[src/rtl/dff_pipe_pkg.sv]
// ---------------------------------------------------------------------------
// dff_pipe_pkg
// Shared definitions for the dff_pipe delay line and its dff_stage cells.
//   DEFAULT_RESET_VAL : value every data stage takes on reset unless the
//                       instantiating block overrides RESET_VAL
//   clog2_plus1()     : width of a counter that must hold 0..depth inclusive
// The {valid, data} stage pair is kept as two flat vectors in the users,
// because a package-level struct cannot follow a per-instance WIDTH.
// ---------------------------------------------------------------------------
package dff_pipe_pkg;

   localparam int DEFAULT_RESET_VAL = 0;

   // A counter of stages must represent every value from empty (0) to full
   // (depth), which needs one more code than $clog2(depth) alone provides.
   function automatic int clog2_plus1(input int depth);
      return $clog2(depth + 1);
   endfunction

endpackage

[src/rtl/dff_stage.sv]
// ---------------------------------------------------------------------------
// dff_stage
// One pipeline cell: a WIDTH-bit data register plus its valid bit.
// Ports:
//   clk      : clock, rising edge
//   areset   : synchronous active-high reset, loads RESET_VAL and clears valid
//   flush    : clears the valid bit only, data is left alone
//   en       : advance enable, 0 holds the cell
//   d        : data from the previous cell (or the pipe input)
//   d_valid  : valid bit from the previous cell (or the pipe input)
//   q        : registered data
//   q_valid  : registered valid bit
// ---------------------------------------------------------------------------
module dff_stage
   import dff_pipe_pkg::*;
#(
   parameter int                WIDTH     = 8,
   parameter logic [WIDTH-1:0]  RESET_VAL = WIDTH'(DEFAULT_RESET_VAL)
) (
   input  logic             clk,
   input  logic             areset,
   input  logic             flush,
   input  logic             en,
   input  logic [WIDTH-1:0] d,
   input  logic             d_valid,
   output logic [WIDTH-1:0] q,
   output logic             q_valid
);

   // The whole priority order of the pipe lives here so that every cell
   // behaves identically: reset wins over flush, flush wins over advance,
   // and with none of them active the cell simply holds. Flush deliberately
   // leaves the data register untouched; only the valid bit is dropped.
   always_ff @(posedge clk) begin
      if (areset) begin
         q       <= RESET_VAL;
         q_valid <= 1'b0;
      end else if (flush) begin
         q_valid <= 1'b0;
      end else if (en) begin
         q       <= d;
         q_valid <= d_valid;
      end
   end

endmodule

[src/rtl/dff_pipe.sv]
// ---------------------------------------------------------------------------
// dff_pipe
// Fixed-latency WIDTH-bit delay line of DEPTH stages with per-stage valid
// tracking, stall, flush and an occupancy counter.
// Ports:
//   clk      : clock, all state updates on the rising edge
//   areset   : synchronous active-high reset
//   en       : advance enable, 0 stalls every stage and the counter
//   flush    : clears all valid bits, data registers keep their values
//   d        : data into stage 0
//   d_valid  : qualifies d
//   q        : data of the last stage (registered)
//   q_valid  : valid bit of the last stage
//   count    : number of stages currently holding valid data
// ---------------------------------------------------------------------------
module dff_pipe
   import dff_pipe_pkg::*;
#(
   parameter int                WIDTH     = 8,
   parameter int                DEPTH     = 4,
   parameter logic [WIDTH-1:0]  RESET_VAL = WIDTH'(DEFAULT_RESET_VAL)
) (
   input  logic                          clk,
   input  logic                          areset,
   input  logic                          en,
   input  logic                          flush,
   input  logic [WIDTH-1:0]              d,
   input  logic                          d_valid,
   output logic [WIDTH-1:0]              q,
   output logic                          q_valid,
   output logic [clog2_plus1(DEPTH)-1:0] count
);

   localparam int CW = clog2_plus1(DEPTH);

   logic [WIDTH-1:0] stage_data [DEPTH];
   logic [DEPTH-1:0] stage_valid;
   logic [WIDTH-1:0] link_data  [DEPTH];
   logic [DEPTH-1:0] link_valid;
   logic [CW-1:0]    count_next;

   // Stage 0 is fed from the pipe input, every later stage from the one in
   // front of it, so the chain can be built with a single instantiation.
   assign link_data[0]  = d;
   assign link_valid[0] = d_valid;

   for (genvar i = 0; i < DEPTH; i++) begin : g_stage
      if (i > 0) begin : g_link
         assign link_data[i]  = stage_data[i-1];
         assign link_valid[i] = stage_valid[i-1];
      end

      dff_stage #(
         .WIDTH     (WIDTH),
         .RESET_VAL (RESET_VAL)
      ) u_stage (
         .clk     (clk),
         .areset  (areset),
         .flush   (flush),
         .en      (en),
         .d       (link_data[i]),
         .d_valid (link_valid[i]),
         .q       (stage_data[i]),
         .q_valid (stage_valid[i])
      );
   end

   assign q       = stage_data[DEPTH-1];
   assign q_valid = stage_valid[DEPTH-1];

   // The occupancy is tracked incrementally rather than by counting the
   // valid bits, so count comes straight from a register. On an advance one
   // word may enter and one may leave; the two cancel when both are valid,
   // which keeps the value inside 0..DEPTH without any clamping.
   always_comb begin
      count_next = count;
      if (flush) begin
         count_next = '0;
      end else if (en) begin
         count_next = count + CW'(d_valid) - CW'(stage_valid[DEPTH-1]);
      end
   end

   // Counter register; reset clears it along with every valid bit.
   always_ff @(posedge clk) begin
      if (areset) begin
         count <= '0;
      end else begin
         count <= count_next;
      end
   end

   // The running count must always agree with the valid bits it summarises.
   count_matches_valid : assert property (
      @(posedge clk) disable iff (areset)
      count == CW'($countones(stage_valid))
   );

endmodule

[config.mk]
export PLATFORM = ihp-sg13g2
export DESIGN_NAME = dff_pipe
export DESIGN_NICKNAME = d
export VERILOG_FILES = /design/src/rtl/dff_pipe_pkg.sv /design/src/rtl/dff_stage.sv /design/src/rtl/dff_pipe.sv
export SDC_FILE = /design/constraint.sdc
export NUM_CORES = 1
export LEC_CHECK = 0
export BUFFER_PORTS_ARGS = -buffer_cell sg13g2_buf_2
export CELL_PAD_IN_SITES_DETAIL_PLACEMENT = 1
export CELL_PAD_IN_SITES_GLOBAL_PLACEMENT = 1
export CORE_MARGIN = 24
export CORE_UTILIZATION = 40
export CTS_BUF_LIST = sg13g2_buf_4 sg13g2_buf_8
export CTS_CLUSTER_DIAMETER = 120
export DETAILED_ROUTE_END_ITERATION = 8
export GPL_TIMING_DRIVEN = 0
export PLACE_DENSITY_LB_ADDON = 0.1
export SETUP_SLACK_MARGIN = 0.1
export SKIP_LAST_GASP = 1
export SLEW_MARGIN = 20
export SYNTH_ARGS = -nofsm -noshare
export SYNTH_HDL_FRONTEND = slang
export SYNTH_SLANG_ARGS = --single-unit
[constraint.sdc]
create_clock -name clk -period 1 [get_ports clk]
set_input_delay 0.2 -clock clk [delete_from_list [all_inputs] [get_ports clk]]
set_output_delay 0.2 -clock clk [all_outputs]
set_load 0.05 [all_outputs]
Word level (Yosys, flattened, before mapping)
Cells that the tools add are included.
- flip-flop bits (word level): 39
- output and inout port bits: 12
- $add $sub $neg: 2
- bitwise operators: 1
- reductions and logical operators: 2
- operators by type and width (operator ; count):
    adder 3 x 1 -> 3 bit ; 1
    subtractor 3 x 1 -> 3 bit ; 1
    AND reduction 2 bit ; 1
    OR reduction 2 bit ; 1
    NOT 1 bit ; 1

Longest topological paths before layout
- depth in word-level cells: 2
- depth in mapped cells: 5
- mapped depth without buffers: 4

By module
Synthesis repeated with hierarchy kept, for this count alone.
- cell total of the unflattened synthesis: 187
- area total of the unflattened synthesis: 3792.1 sq um
- modules (own cells, without submodules) (module ; times used ; cells each ; area each (sq um)):
    dff_stage ; 4 ; 41 ; 858.2
    dff_pipe ; 1 ; 23 ; 359.2

Worst setup path after synthesis
OpenSTA, ideal clock, no wires.
- kind: flip-flop to flip-flop
- start: reg g_stage[3].u_stage.q_valid
- end: reg count[1]
- library setup time: 0.118 ns
- arrival: 0.800 ns
- setup slack: 0.082 ns
- cell stages (with the launch flop): 5
- path buffers: 0
- period minus slack after synthesis: 0.918 ns
- cell sequence: dfrbpq_1 -> nor2b_1 -> mux2_1 -> nand2_1 -> mux2_1
- word-level cells in the longest chain between the ends: 1
- ends and longest elaborated chain (what ; RTL line ; text):
    start: declaration ; dff_stage.sv:27 ; output logic q_valid
    start signal: assignment ; dff_stage.sv:42 ; q_valid <= d_valid;
    subtractor 3 x 1 -> 3 bit ; dff_pipe.sv:80 ; count_next = count + CW'(d_valid) - CW'(stage_valid[DEPTH-1]);
    end signal: assignment ; dff_pipe.sv:89 ; count <= count_next;
    end: declaration ; dff_pipe.sv:31 ; output logic [clog2_plus1(DEPTH)-1:0] count
No other way between the ends.
A chain may end at the register's enable or synchronous reset.

Worst setup path after layout
- start: reg count[1]
- end: out count[1]
No word-level cell between the ends.

==> key figures <==
Status
  – Outcome: finished, final reports clean

Worst hold path
  – Hold crit path type: input port to flop

Setup path
  – Worst Setup Path Type: flop to output port
  – WP data required: 0.80 ns
  – Worst EP arrival: 0.61 ns
  – Worst stage delay on the critical path: 0.22 ns
  – Crit path max-delay family: flip-flops
  – Crit Path Max Fanout: 5
  – CP startpoint kind: flop
  – WP buf/inv: 1
  – CP Capture Type: output port
  – Crit-path cells: buf_2
  – Worst path slowest cell: dfrbpq_1

Global routing
  – Initial antenna violation count: 0
  – Vias in the first global route: 1537
  – Remaining global-route overflow: 0
  – GRT Util Overall: 4.445%
  – First-pass GRT wire length: 9568 um
  – Largest net degree at the start of global routing: 9

STA
  – Setup ws final: 0.1889 ns
  – F_max: 1233 MHz
  – Final Setup Violations: 0
  – Slew at the pin with the worst max-slew slack: 0.2716 ns
  – Final Skew: 0.004328 ns
  – Final period util: 81.11%
  – Final max-slew violation count: 0
  – RSZ-0062 raised after global routing: no
  – Max-fanout violation count: 0
  – Final Critical Period: 0.8111 ns
  – Fin Hold WS: 0.08716 ns
  – Setup TNS: 0 ns
  – Hold Vio Cnt, Final: 0
  – Slew headroom: 89.17%

Clock network
  – Clk Latency, worst-skew pair: 0.22 ns
  – Maximum root-to-sink buffer count: 2
  – Root Buffer: buf_4
  – Cts hold-fix bufs: 0
  – Clock transition at path regs: 0.04 ns
  – CTS tree: done
  – CTS buffer count: 9
  – H-tree depth: 3
  – CTS sink cnt: 39

Placement
  – Place WS: -0.2317 ns
  – Placed inst area: 0.004001 mm^2
  – Placed wire-length estimate: 4385 um
  – Placer Congestion: 0.4931
  – Count of input and output buffers: 23

Synth
  – Netlist Area Pre-Place: 0.003447 mm^2
  – Synth Flop Type: dfrbpq_1
  – Cells after Synth: 182
  – Most frequent cells after synthesis: 43 x nand2_1, 39 x dfrbpq_1, 30 x a21oi_2, 30 x nand2_2, 7 x a21oi_1
  – Top cell type's share of synthesized area: 55.42%
  – Sequential area share after synthesis: 55.42%
  – #FFs+latches synth: 39
  – Unique masters post-synth: 23
  – Leading cell type by number of instances after synthesis: nand2_1
  – Syn Area/Cell: 18.94 um^2
  – Synth warn: 1
  – Ranking of synthesized cells by area: dfrbpq_1 55%, a21oi_2 13%, nand2_2 9.5%, nand2_1 9.1%, buf_8 2.7%
  – Cell taking the most area after synthesis: dfrbpq_1

Floorplanning
  – CORE AREA: 0.008054 mm^2
  – Starting Density: 42.80%
  – I/O Pins: 25
  – Rows: 23
  – Die footprint: 0.01983 mm^2
  – Tapcell Cnt: 0
  – Die H: 140.8 um
  – Die Width: 140.8 um

Detailed routing
  – Metal4 WL: 12 um
  – Vias: 1299
  – DRC: 0
  – Drt initial violations: 39
  – Antenna Violating Nets Remaining: 0
  – WL Metal3: 2456 um
  – DRT Metal2 WL: 3266 um
  – Router iterations before antenna repair: 4
  – Wire per inst: 21.32 um
  – Drt total wl: 5736 um
  – Via density per instance: 4.829

Final layout
  – Design Area, Final: 0.004206 mm^2
  – Synth-to-Final Area Change: 22.00%
  – Nets@finish: 278
  – Share of layout cells above drive strength 1: 41.64%
  – Antenna cells: 0

Power and ir drop
  – Pwr dens: 722.5 mW/mm^2
  – P_leak: 239.3 nW
  – Peak VDD IR: 0.005430 V
  – Pwr Total: 3.038 mW

Job
  – Max-cap viol count: 0
[metal layers]
metal	GRT usage (%)	up-vias	share of wire [%]
Metal1	-	748	-
Metal2	11.29	549	57
Metal3	6.982	2	43
Metal4	0	0	0.21
Metal5	0	-	0
[layout by cell type, fill, tap and decap left out]
cell type and instances:
a21oi_1 7, a21oi_2 30, a22oi_1 1, and2_1 1
buf_1 7, buf_2 31, buf_4 12, buf_8 5
dfrbpq_1 37, dfrbpq_2 2, inv_1 7, inv_8 1
mux2_1 2, nand2_1 43, nand2_2 30, nand2b_1 1
nor2_1 5, nor2_2 1, nor2b_1 2, o21ai_1 1
or2_1 1, or3_1 1, tiehi 39, xnor2_1 2
[registers in the layout, indices dropped and copies added (netlist names)]
register and flops:
g_stage.u_stage.q 32, g_stage.u_stage.q_valid 4, count 3
[cell families (layout without fill, tap and decap cells)]
logic type / after synthesis / count (layout) / share of synthesized area [%]
and+or+nand+nor: 85 / 85 / 21.58
AOI/OAI and AO/OA: 39 / 39 / 15.05
DFF: 39 / 39 / 55.42
buffers and inverters: 14 / 63 / 5.842
xor gates and xnor gates: 2 / 2 / 0.8421
muxes: 2 / 2 / 1.053
other: 1 / 39 / 0.2105
[metrics by stage]
stage               cells  util, %
detailed placement    252    49.67
floorplan             220        -
global placement      243    48.86
global route          269    52.22
finish                269    52.22
CTS                   267    51.77
[power by group]
| group | switching (mW) | internal (mW) | total [mW] |
|---|---|---|---|
| logic | 0.109 | 0.0693 | 0.179 |
| clock network | 0.367 | 0.348 | 0.715 |
| registers | 0.00969 | 2.13 | 2.14 |
| total | 0.486 | 2.55 | 3.04 |
[area by class of cell]
class,count,area [um^2]
Buffer,12,177.8
Clock buffer,9,130.6
Clock inverter,6,32.66
Fill cell,536,3848
Inverter,2,23.59
Multi-Input combinational cell,128,1328
Sequential cell,39,1914
Tie cell,39,283.0
Timing Repair Buffer,34,315.7
[worst paths after layout]
path / startpoint / endpoint / slack, ns / depth (start not counted)
worst max register to register: count[0]$_SDFFE_PP0P_ / count[2]$_SDFFE_PP0P_ / 0.22 / 4
worst max-delay path: count[1]$_SDFFE_PP0P_ / count[1] / 0.19 / 1
worst min register to register: g_stage[0].u_stage.q[6]$_SDFFE_PP0P_ / g_stage[1].u_stage.q[6]$_SDFFE_PP0P_ / 0.29 / 2
worst min-delay path: areset / g_stage[3].u_stage.q[1]$_SDFFE_PP0P_ / 0.09 / 2
[what timing repair did]
item	4_1_cts	5_1_grt
pin swaps	0	1
gates resized for setup	3	3
endpoints found under the hold margin	0	0
setup endpoints to repair	24	24
setup buffers	0	2
No activity file was read; power rests on OpenSTA's default activity.
